==> src/rtl/uart_pkg.sv <==
// rtl/uart_pkg.sv - shared UART types and constants
// Contents:
//   uart_state_t    : receiver FSM state encoding
//   clog2()         : constant ceiling-log2, minimum result 1
//   UART_OVERSAMPLE : default tick pulses per bit, shared with baud_gen and uart_tx
package uart_pkg;

    typedef enum logic [2:0] {
        IDLE   = 3'd0,
        START  = 3'd1,
        DATA   = 3'd2,
        PARITY = 3'd3,
        STOP   = 3'd4
    } uart_state_t;

    localparam int UART_OVERSAMPLE = 16;

    function automatic int clog2(input int value);
        int result;
        int rem;
        result = 0;
        rem    = value - 1;
        while (rem > 0) begin
            result = result + 1;
            rem    = rem >> 1;
        end
        return (result < 1) ? 1 : result;
    endfunction

endpackage

==> src/rtl/uart_sync2.sv <==
// rtl/uart_sync2.sv - two-flop synchroniser for one asynchronous input
// Ports:
//   clk : system clock
//   rst : asynchronous active-low reset; both flops load RESET_VALUE
//   d   : asynchronous input
//   q   : synchronised output, two clk after d
module uart_sync2 #(
    parameter bit RESET_VALUE = 1'b1
) (
    input  logic clk,
    input  logic rst,
    input  logic d,
    output logic q
);

    logic meta;

    always_ff @(posedge clk or negedge rst) begin
        if (!rst) begin
            meta <= RESET_VALUE;
            q    <= RESET_VALUE;
        end else begin
            meta <= d;
            q    <= meta;
        end
    end

endmodule

==> src/rtl/uart_rx.sv <==
// rtl/uart_rx.sv - oversampled 8N1-style UART receiver, LSB first
// Optional parity stage built when UART_RX_PARITY_EN is defined.
// Ports:
//   clk        : system clock, rising edge
//   rst        : asynchronous active-low reset
//   tick       : one-clk enable, OVERSAMPLE pulses per bit time
//   rx         : asynchronous serial line, idle high
//   data_out   : last correctly framed word, held until the next good frame
//   data_valid : one-clk pulse when data_out updates
//   frame_err  : one-clk pulse when the stop bit samples low
//   busy       : high whenever the FSM is not IDLE
//   parity_err : (UART_RX_PARITY_EN only) one-clk pulse on a parity mismatch
module uart_rx
    import uart_pkg::*;
#(
    parameter int DATA_BITS  = 8,
    parameter int OVERSAMPLE = UART_OVERSAMPLE
`ifdef UART_RX_PARITY_EN
    ,
    parameter bit PARITY_ODD = 1'b0
`endif
) (
    input  logic                 clk,
    input  logic                 rst,
    input  logic                 tick,
    input  logic                 rx,
    output logic [DATA_BITS-1:0] data_out,
    output logic                 data_valid,
    output logic                 frame_err,
    output logic                 busy
`ifdef UART_RX_PARITY_EN
    ,
    output logic                 parity_err
`endif
);

    localparam int CW = clog2(OVERSAMPLE);
    localparam int IW = clog2(DATA_BITS);
    localparam logic [CW-1:0] MID_CNT  = CW'(OVERSAMPLE / 2 - 1);
    localparam logic [CW-1:0] LAST_CNT = CW'(OVERSAMPLE - 1);
    localparam logic [IW-1:0] LAST_IDX = IW'(DATA_BITS - 1);

    uart_state_t          state_q, state_d;
    logic                 rx_s;
    logic                 armed;
    logic [CW-1:0]        cnt;
    logic [IW-1:0]        idx;
    logic [DATA_BITS-1:0] shreg;
    logic                 shift_en;
    logic                 stop_ok;
    logic                 stop_bad;
`ifdef UART_RX_PARITY_EN
    logic                 par_bit;
    logic                 par_en;
`endif

    uart_sync2 #(.RESET_VALUE(1'b1)) u_sync (
        .clk (clk),
        .rst (rst),
        .d   (rx),
        .q   (rx_s)
    );

    always_ff @(posedge clk or negedge rst) begin
        if (!rst) state_q <= IDLE;
        else      state_q <= state_d;
    end

    always_comb begin
        state_d  = state_q;
        shift_en = 1'b0;
        stop_ok  = 1'b0;
        stop_bad = 1'b0;
`ifdef UART_RX_PARITY_EN
        par_en   = 1'b0;
`endif
        case (state_q)
            IDLE: begin
                if (!rx_s && armed) state_d = START;
            end
            START: begin
                // Line back high at mid start bit is treated as a glitch.
                if (tick && cnt == MID_CNT) state_d = rx_s ? IDLE : DATA;
            end
            DATA: begin
                if (tick && cnt == LAST_CNT) begin
                    shift_en = 1'b1;
`ifdef UART_RX_PARITY_EN
                    if (idx == LAST_IDX) state_d = PARITY;
`else
                    if (idx == LAST_IDX) state_d = STOP;
`endif
                end
            end
`ifdef UART_RX_PARITY_EN
            PARITY: begin
                if (tick && cnt == LAST_CNT) begin
                    par_en  = 1'b1;
                    state_d = STOP;
                end
            end
`endif
            STOP: begin
                // Leave at mid stop bit so a 1-bit stop allows back-to-back frames.
                if (tick && cnt == LAST_CNT) begin
                    state_d  = IDLE;
                    stop_ok  = rx_s;
                    stop_bad = !rx_s;
                end
            end
            default: state_d = IDLE;
        endcase
    end

    always_ff @(posedge clk or negedge rst) begin
        if (!rst) begin
            cnt        <= '0;
            idx        <= '0;
            shreg      <= '0;
            armed      <= 1'b0;
            data_out   <= '0;
            data_valid <= 1'b0;
            frame_err  <= 1'b0;
`ifdef UART_RX_PARITY_EN
            par_bit    <= 1'b0;
            parity_err <= 1'b0;
`endif
        end else begin
            if (state_d != state_q || state_q == IDLE) cnt <= '0;
            else if (tick) cnt <= (cnt == LAST_CNT) ? '0 : cnt + 1'b1;

            if (state_q != DATA) idx <= '0;
            else if (shift_en)   idx <= idx + 1'b1;

            // Line order is LSB first, so each new bit enters at the MSB.
            if (shift_en) shreg <= {rx_s, shreg[DATA_BITS-1:1]};

            // A break (line held low) must not re-trigger until the line idles high.
            if (stop_bad) armed <= 1'b0;
            else if (state_q == IDLE && rx_s) armed <= 1'b1;

            if (stop_ok) data_out <= shreg;
            data_valid <= stop_ok;
            frame_err  <= stop_bad;
`ifdef UART_RX_PARITY_EN
            if (par_en) par_bit <= rx_s;
            parity_err <= stop_ok && ((^shreg ^ par_bit) != PARITY_ODD);
`endif
        end
    end

    assign busy = (state_q != IDLE);

endmodule

==> config.mk <==
export PLATFORM = ihp-sg13g2
export DESIGN_NAME = uart_rx
export DESIGN_NICKNAME = d
export VERILOG_FILES = /design/src/rtl/uart_pkg.sv /design/src/rtl/uart_sync2.sv /design/src/rtl/uart_rx.sv
export SDC_FILE = /design/constraint.sdc
export NUM_CORES = 1
export LEC_CHECK = 0
export ABC_AREA = 1
export BUFFER_PORTS_ARGS = -buffer_cell sg13g2_buf_4
export CORE_ASPECT_RATIO = 0.8
export CORE_MARGIN = 22
export CORE_UTILIZATION = 23
export DETAILED_ROUTE_END_ITERATION = 6
export SYNTH_ARGS = -nofsm -noshare
export SYNTH_HDL_FRONTEND = slang
export SYNTH_SLANG_ARGS = --single-unit
export TNS_END_PERCENT = 100
==> constraint.sdc <==
create_clock -name clk -period 1.1 [get_ports clk]
set_input_delay 0.11 -clock clk [delete_from_list [all_inputs] [get_ports clk]]
set_output_delay 0.11 -clock clk [all_outputs]
set_load 0.03 [all_outputs]
==> results.ini, run 1 <==
[yosys]
synthFlopType=dfrbpq_1
yosys.area.top_type=dfrbpq_1
ys_seq_elements=31
postSynthAreaPerCell_um2=17.61
netlist_instances=139
yosysMostFrequentCell=nand2_1
netlist_top_cells_area=dfrbpq_1 62%, nand2_1 10%, o21ai_1 6.7%, inv_1 3.8%, nor3_1 2.6%
yosys-top-cells-count=34 x nand2_1, 31 x dfrbpq_1, 18 x o21ai_1, 17 x inv_1, 8 x nor2_1
synth_warnings=1
mappedNetlistArea_um2=2448
synth_top_area_share_pct=62.05
syn-num-nets=143
synth_cell_type_count=21
seq_area_frac_synth_pct=62.05

[sta]
slew_headroom_pct=90.66
final.setup_skew_ns=0.003583
drv_fanout=0
worst_slack_ns=0.06614
finalSetupTns_ns=0
worstMarginPinSlew_ns=0.2343
fin_crit_sh_pct=93.99
max_freq_ghz=0.9673
setup_viol=0
hold_violations=0
period_minus_slack_ns=1.034
slew_viol_final=0

[setup_path]
reg2reg_depth=6
crit_arrival_ns=1.12
r2r_start=state_q[2]
r2r_end=data_out[1]
cp-start-kind=flop
required_ns=1.19
critPathMaxStageDelay_ns=0.19
slowest_stage=nand3_1
critPathMaxFanout=6
regToRegSetupSlack_ns=0.07
crit_type=flop to flop
endpoint_kind=flop
cp_cell_sequence=inv_1 > nor3_1 > nand3_1 > buf_2 > buf_1 > o21ai_1

[floorplan]
rows=24
die_h_um=136.3
die_area_um2=21710
initial_core_util_pct=23.42
design.core.area_um2=10450
tap_cells=0
die_w_um=159.3
io_pins=15

[route]
vias_per_cell=5.514
wl_metal4_um=46
postRouteWirelength_mm=3.613
drtPass1Iterations=4
drt_iter0_markers=19
wire_per_inst_um=20.41
wl_metal3_mm=1.765
drcViolationCount=0
wl_metal2_mm=1.801
drtAntennaViolNets=0
num_vias=976

[flow_run]
maxCapViolations=0

[global_routing]
overflow=0
antenna_found_initial=0
grt_pass1_wl_mm=5.738
grt_max_degree=9
grt_use_total_pct=2.433
grt_pass1_vias=1003

[cts]
root_buffer=buf_4
cts_buffer_depth=2
cts_made_buffers=9
htreeDepth=3
clk_latency_ns=0.22
cts_tree=done
clkSlewWorstSetupHoldPaths_ns=0.04
clkSinkCount=31

[cells_and_area]
syn2layout_area_growth_pct=17.42
drive_gt1_share_pct=18.64
fill_cells=720
num_antenna_cells=0
multi_input_area_um2=765.7
fin_cells=177
nNetsFinal=182
seq_area_um2=1520

[placed_design]
hpwl_mm=2.722
gp_congestion=0.4807
io_buffers=14
place_inst=160
place_ws_ns=0.07693

[outcome]
outcome=finished clean

[pwr]
p_leak_nw=484.5
p_per_area_nw_per_um2=857.7
ir_worst_vdd_mv=8.507

[hold_path]
hp-class=input port to asynchronous set/reset pin

[worst max-delay path, delay by kind of cell, from the launching register on]
kind | cells | cell delay [ns]
buf+inv | 3 | 0.28
compound gates | 1 | 0.08
flops | 1 | 0.17
simple gates | 2 | 0.36
[where the power goes]
group          internal, mW  switching, mW
logic                 0.109          0.147
registers              1.62         0.0384
clock network         0.301          0.248
total                  2.03          0.433
[routing by layer]
metal	global-route usage (%)	part of all wire [%]
Metal2	5.531	50
Metal3	4.353	49
Metal4	0	1.3
Metal5	0	0
[stage by stage]
stage          area, µm²  util [%]  total power [mW]  hold slack, ns
2_1_floorplan       2448         -             1.832          0.1608
3_3_place_gp        2664     25.49             1.917          0.1860
3_5_place_dp        2664     25.49             1.918          0.1845
4_1_cts             2800     26.79             2.475         0.01017
5_1_grt             2874     27.50             2.566         0.09024
6_report            2874     27.50             2.465          0.1031
[cells by family after synthesis]
kind of cell / synth area share [%]
and+or+nand+nor: 20.76
DFF: 62.05
buffers and inverters: 7.116
AOI/OAI and AO/OA: 7.486
xor gates and xnor gates: 1.779
muxes: 0.8154
[sequential cells by signal, indices dropped and copies added, names as in the netlist]
register and count:
frame_err 1, data_out 8, u_sync.q 1, cnt 4, idx 3, armed 1
u_sync.meta 1, data_valid 1, state_q 3, shreg 8
[cell usage in the layout (no fill, tap or decap)]
cell	netlist	final
nor2_1	8	7
buf_1	0	13
inv_1	17	18
nand2_2	1	1
nand4_1	1	1
a21oi_1	1	1
nand2b_1	4	4
a22oi_1	1	1
dfrbpq_2	0	1
nand3_1	5	5
and3_1	1	1
nand2_1	34	34
mux2_2	1	1
nor3_2	0	1
xor2_1	1	1
xnor2_1	2	2
nor2_2	1	2
buf_2	0	1
nor3_1	7	6
o21ai_1	18	18
buf_4	2	25
inv_2	1	1
dfrbpq_1	31	30
dlygate4sd3_1	0	1
nand3b_1	1	1
[what timing repair did]
| action | CTS | global route |
|---|---|---|
| gates resized for setup | 0 | 4 |
| setup buffers | 0 | 6 |
| endpoints found under the hold margin | 0 | 1 |
| hold buffers | 0 | 1 |
| endpoints found under the setup margin | 0 | 12 |
[layout make-up]
class                           count  share of cell area, %
Timing Repair Buffer               31                  12.25
Clock buffer                        9                  4.545
Inverter                           18                  3.472
Sequential cell                    31                  52.90
Clock inverter                      1                 0.1894
Multi-Input combinational cell     87                  26.64
[worst max-delay path by stage]
stage	start	endpoint	slack (ns)	cells past startpoint
final	state_q[2]	data_out[1]	0.07	6
after global routing	state_q[2]	data_out[1]	-0.01	6
after CTS	cnt[0]	data_out[4]	0.04	5
after detailed placement	state_q[2]	data_out[4]	0.08	5
after global placement	state_q[2]	data_out[3]	0.13	5
after floorplan	cnt[0]	data_out[4]	0.19	7
Note: power is estimated with default switching activity, not from simulation.
==> run 2: changes to the inputs <==
- CORE_ASPECT_RATIO: 0.8 -> default
- CORE_UTILIZATION: 23 -> 56
- PLACE_DENSITY: default -> 0.79
==> run 2 against run 1 <==
Compared with the run above: worst hold slack got worse by 0.037 ns; clock skew rose by 0.0044 ns; sequential cell count did not move; global-route usage rose by 1.8 points; fmax up 6.3%; wire length decreased by 7.3%; combinational power is 2% lower; sequential share of layout area increased by 1.5 points; cell count shrank 2.3%; power is 6.8% lower; clock power is 28% lower; cell area fell by 2.8%; critical endpoint is now cnt[0]; highest routed layer unchanged.
==> results.ini, run 2 (synthesis results as in run 1) <==
[setup_path]
required_ns=1.19  ; about the same
endpoint_kind=flop
crit_arrival_ns=1.06  ; -0.06 ns
crit_type=flop to flop
critPathMaxFanout=4  ; -2
cp-start-kind=flop

[global_routing]
grt_use_total_pct=4.193  ; +1.8 points
antenna_found_initial=0  ; unchanged
grt_pass1_vias=987  ; -1.6%
overflow=0  ; unchanged
grt_max_degree=9  ; unchanged
grt_pass1_wl_mm=5.479  ; -4.5%

[floorplan]
rows=17  ; -29%
io_pins=15  ; unchanged
design.core.area_um2=4226  ; -60%
die_w_um=110.1  ; -31%
tap_cells=0  ; unchanged
die_h_um=110.1  ; -19%
die_area_um2=12120  ; -44%
initial_core_util_pct=57.92  ; +35 points

[route]
num_vias=973  ; -0.31%
drtAntennaViolNets=0  ; unchanged
postRouteWirelength_mm=3.351  ; -7.3%
wl_metal4_um=49  ; +6.5%
drt_iter0_markers=25  ; +6
wire_per_inst_um=19.37  ; -5.1%
wl_metal2_mm=1.928  ; +7.1%
drtPass1Iterations=4  ; unchanged
wl_metal3_mm=1.373  ; -22%
vias_per_cell=5.624  ; +2.0%
drcViolationCount=0  ; unchanged

[flow_run]
maxCapViolations=0  ; unchanged

[pwr]
seq_power_share_pct=71.9  ; +4.6 points
swShare_pct=18.09  ; +0.51 points
p_switching_uw=415.6  ; -4.1%
p_int_mw=1.882  ; -7.3%
total_power_mw=2.298  ; -6.8%
power_frac_clock_pct=17.2  ; -5.1 points
p_leak_nw=105.4  ; -78%
p_comb_share_pct=10.9  ; +0.5 points
ir_worst_vdd_mv=5.179  ; -39%
p_per_area_nw_per_um2=822.8  ; -4.1%

[cells_and_area]
num_antenna_cells=0  ; unchanged
largestRegisters=data_out: 8 flops, shreg: 8 flops, cnt: 4 flops
fill_cells=203  ; -72%
drive_gt1_share_pct=20.81  ; +2.2 points
fin_cells=173  ; -2.3%
syn2layout_area_growth_pct=14.08
final_common_cell=nand2_1
nNetsFinal=178  ; -2.2%
final_cell_mix=34 x nand2_1, 31 x dfrbpq_1, 18 x inv_1, 18 x o21ai_1

[placed_design]
gp_congestion=0.4785  ; -0.46%
place_inst=161  ; +0.63%
io_buffers=14  ; unchanged
hpwl_mm=2.578  ; -5.3%

[sta]
max_freq_ghz=1.029  ; +6.3%
setup_viol=0  ; unchanged
hold_violations=0  ; unchanged
drv_fanout=0  ; unchanged
final.setup_skew_ns=0.007936  ; +0.004353 ns
fin_crit_sh_pct=88.38  ; -5.6 points
period_minus_slack_ns=0.9722  ; -0.06166 ns
worstMarginPinSlew_ns=0.2221  ; -0.01217 ns
hold_ws_ns=0.06648  ; -0.03664 ns
finalSetupTns_ns=0  ; unchanged
slew_headroom_pct=91.14  ; +0.49 points
slew_viol_final=0  ; unchanged
rsz0062_at_grt=no

[hold_path]
hp-class=input port to asynchronous set/reset pin

[cts]
cts_buffer_depth=2  ; unchanged
clkSlewWorstSetupHoldPaths_ns=0.05  ; about the same
clk_latency_ns=0.23  ; about the same
cts_made_buffers=9  ; unchanged
cts_tree=done
root_buffer=buf_2
htreeDepth=3  ; unchanged
clkSinkCount=31  ; unchanged

[outcome]
outcome=finished clean

## run 2: power by group through the flow
stage               clock (mW)  sequential [mW]  combinational, mW
CTS                      0.406             1.65              0.251
finish                   0.395             1.65              0.250
floorplan                    0             1.66              0.168
global route             0.441             1.66              0.278
global placement             0             1.67              0.239
detailed placement           0             1.68              0.246
## run 2: worst paths after layout
path	startpoint	to	slack, ns	cells after the start
max reg2reg	cnt[0]	cnt[0]	0.13	7
max	cnt[0]	cnt[0]	0.13	7
min in group clk	tick	cnt[0]	0.10	3
max in group asynchronous	rst	shreg[0]	0.69	3
min reg2reg	u_sync.meta	u_sync.q	0.20	0
min	rst	data_out[5]	0.07	1
## run 2: repair_timing
item | 4_1_cts | 5_1_grt
resized for setup | 0 | 4
hold buffers | 1 | 0
setup buffers | 0 | 1
endpoints found under the setup margin | 0 | 11
endpoints found under the hold margin | 1 | 0
## run 2: critical path: stages, from the launching register on
cell and delay (ns):
dfrbpq_1 0.21, nand3_1 0.13, nor2_2 0.08, buf_2 0.10
nand3_1 0.08, nand2_1 0.08, nor2_2 0.06, nor3_1 0.10
## run 2: metal layers
metal	GRT usage, %	part of all wire, %	up-vias
Metal2	11.12	58	426
Metal4	0	1.5	0
Metal1	-	-	538
Metal3	6.280	41	9
Metal5	0	0	-
## run 2: metrics by stage
stage / area [µm²] / util, % / setup WS (ns)
after floorplan: 2448 / - / 0.1852
after global placement: 2669 / 63.16 / 0.08650
after detailed placement: 2669 / 63.16 / 0.07096
after CTS: 2772 / 65.61 / 0.05495
after global routing: 2792 / 66.08 / 0.007797
final: 2792 / 66.08 / 0.1278
## run 2: layout make-up
type	instances	area (µm²)	share of cell area, %
sequential	31	1519	54.39
multi-input combinational	87	762.0	27.29
timing repair buffer	27	324.8	11.63
inverter	18	99.79	3.574
clock buffer	9	81.65	2.924
clock inverter	1	5.443	0.1949
==> run 3: changes to the inputs <==
- GPL_ROUTABILITY_DRIVEN: default -> 0
- PLACE_DENSITY: 0.79 -> 0.91
==> run 3 against run 2 <==
Compared with the run above: register-to-register slack lost 0.07 ns; cell area is essentially flat; sequential power is essentially flat; via count grew 14%; worst setup slack lost 0.072 ns; wire length grew 16%; critical path depth is the same; largest cell class unchanged; highest routed layer is now Metal5.
==> results.ini, run 3 (synthesis results as in run 1) <==
[placed_design]
io_buffers=14  ; unchanged
detailed_place.area_um2=2664  ; -0.20%
hpwl_mm=2.881  ; +12%
place_ws_ns=0.04522  ; -0.02574 ns
place_inst=162  ; +0.62%

[cts]
clkSinkCount=31  ; unchanged
cts_tree=done
cts_made_buffers=9  ; unchanged
cts_buffer_depth=2  ; unchanged
root_buffer=buf_2
clk_latency_ns=0.23  ; about the same
htreeDepth=3  ; unchanged
clkSlewWorstSetupHoldPaths_ns=0.05  ; about the same

[route]
wire_per_inst_um=22.19  ; +15%
num_vias=1112  ; +14%
drtPass1Iterations=4  ; unchanged
drt_iter0_markers=73  ; +190%
vias_per_cell=6.354  ; +13%
postRouteWirelength_mm=3.884  ; +16%
drtAntennaViolNets=0  ; unchanged
wl_metal4_um=325  ; +560%
wl_metal2_mm=1.983  ; +2.9%
drcViolationCount=0  ; unchanged
wl_metal3_mm=1.572  ; +14%

[global_routing]
grt_max_degree=9  ; unchanged
antenna_found_initial=0  ; unchanged
grtUsagemetal3_pct=6.754  ; +0.47 points
overflow=0  ; unchanged
grtUsagemetal2_pct=13.62  ; +2.5 points
grt_pass1_wl_mm=6.379  ; +16%
top_usage_layer=Metal2
grt_pass1_vias=1055  ; +6.9%
grt_use_total_pct=4.884  ; +0.69 points
metal4_usage_pct=0.07940  ; +0.079 points

[setup_path]
slowest_stage=nand3b_1
endpoint_kind=flop
required_ns=1.19  ; about the same
regToRegSetupSlack_ns=0.06  ; -0.07 ns
r2r_end=cnt[1]
critPathMaxFanout=6  ; +2
cp-start-kind=flop
reg2reg_depth=7  ; unchanged
endpoint=cnt[1]
critPathMaxStageDelay_ns=0.20  ; about the same
crit_type=flop to flop
crit_start=state_q[2]
r2r_start=state_q[2]
cp_cell_sequence=inv_1 > nand3b_1 > inv_2 > nand3_1 > nand2_1 > nor2_2 > nor3_1
crit_arrival_ns=1.13  ; +0.07 ns

[sta]
max_freq_ghz=0.9577  ; -6.9%
fin_crit_sh_pct=94.92  ; +6.5 points
hold_violations=0  ; unchanged
period_minus_slack_ns=1.044  ; +0.07195 ns
worst_slack_ns=0.05586  ; -0.07195 ns
final.setup_skew_ns=0.009553  ; +0.001618 ns
worstMarginPinSlew_ns=0.2443  ; +0.02217 ns
slew_headroom_pct=90.26  ; -0.88 points
drv_fanout=0  ; unchanged
hold_ws_ns=0.08716  ; +0.02068 ns
finalSetupTns_ns=0  ; unchanged
slew_viol_final=0  ; unchanged
setup_viol=0  ; unchanged

[floorplan]
die_h_um=110.1  ; unchanged
io_pins=15  ; unchanged
design.core.area_um2=4226  ; unchanged
die_area_um2=12120  ; unchanged
rows=17  ; unchanged
initial_core_util_pct=57.92  ; unchanged
tap_cells=0  ; unchanged
die_w_um=110.1  ; unchanged

[cells_and_area]
nNetsFinal=180  ; +1.1%
syn2layout_area_growth_pct=14.16  ; about the same
drive_gt1_share_pct=18.86  ; -2.0 points
final_cell_mix=34 x nand2_1, 30 x dfrbpq_1, 18 x inv_1, 18 x o21ai_1, 14 x buf_4
fin_cells=175  ; +1.2%
fin_util_pct=66.12  ; about the same
stdcell_area_um2=2794  ; about the same
num_antenna_cells=0  ; unchanged
largestRegisters=data_out: 8 flops, shreg: 8 flops, cnt: 4 flops
final_common_cell=nand2_1

[pwr]
total_power_mw=2.314  ; +0.73%
ir_worst_vdd_mv=4.425  ; -15%
p_leak_nw=106.8  ; +1.4%
p_per_area_nw_per_um2=828.3  ; +0.66%

[outcome]
outcome=finished clean

[hold_path]
hp-class=input port to asynchronous set/reset pin

[flow_run]
maxCapViolations=0  ; unchanged

[run 3: cell count changes in the layout (fill, tap and decap cells not counted)]
cell,before,now
buf_2,15,13
buf_1,5,10
dfrbpq_1,31,30
buf_4,15,14
nor2_1,6,7
nor2_2,3,2
dfrbpq_2,0,1
[run 3: power breakdown]
group          total [mW]  switching, mW  internal (mW)
Combinational       0.254          0.148          0.106
Clock               0.408          0.245          0.163
Sequential           1.65         0.0377           1.61
[run 3: cell type report]
type / count / area [µm²]
flip-flops and latches: 31 / 1520
repair buffers: 29 / 328.4
clock buffers: 9 / 81.65
fillers: 194 / 1432
clock inverters: 1 / 5.443
inverters: 18 / 99.79
multi-input cells: 87 / 758.4
[run 3: worst min path at each step]
stage,from,endpoint,slack (ns),cells after the start
after floorplan,rx,u_sync.meta,0.16,1
after global placement,u_sync.meta,u_sync.q,0.18,0
after detailed placement,u_sync.meta,u_sync.q,0.19,0
after CTS,rst,shreg[4],0.08,1
after global routing,rst,shreg[5],0.06,1
final,rst,shreg[4],0.09,1
[run 3: what timing repair did]
action | 4_1_cts | 5_1_grt
setup endpoints to repair | 0 | 17
setup buffers | 0 | 2
gates resized for setup | 0 | 6
hold buffers | 1 | 0
hold endpoints to repair | 1 | 0
[run 3: critical path: cells and delay by family (launching register included)]
family                 cells  cell delay, ns
buffers and inverters      2            0.17
DFF                        1            0.17
and+or+nand+nor            5            0.56
[run 3: routing by layer]
layer / vias to the layer above / share of wire, %
Metal5: - / 0.077
Metal3: 65 / 40
Metal1: 539 / -
Metal2: 506 / 51
Metal4: 2 / 8.4
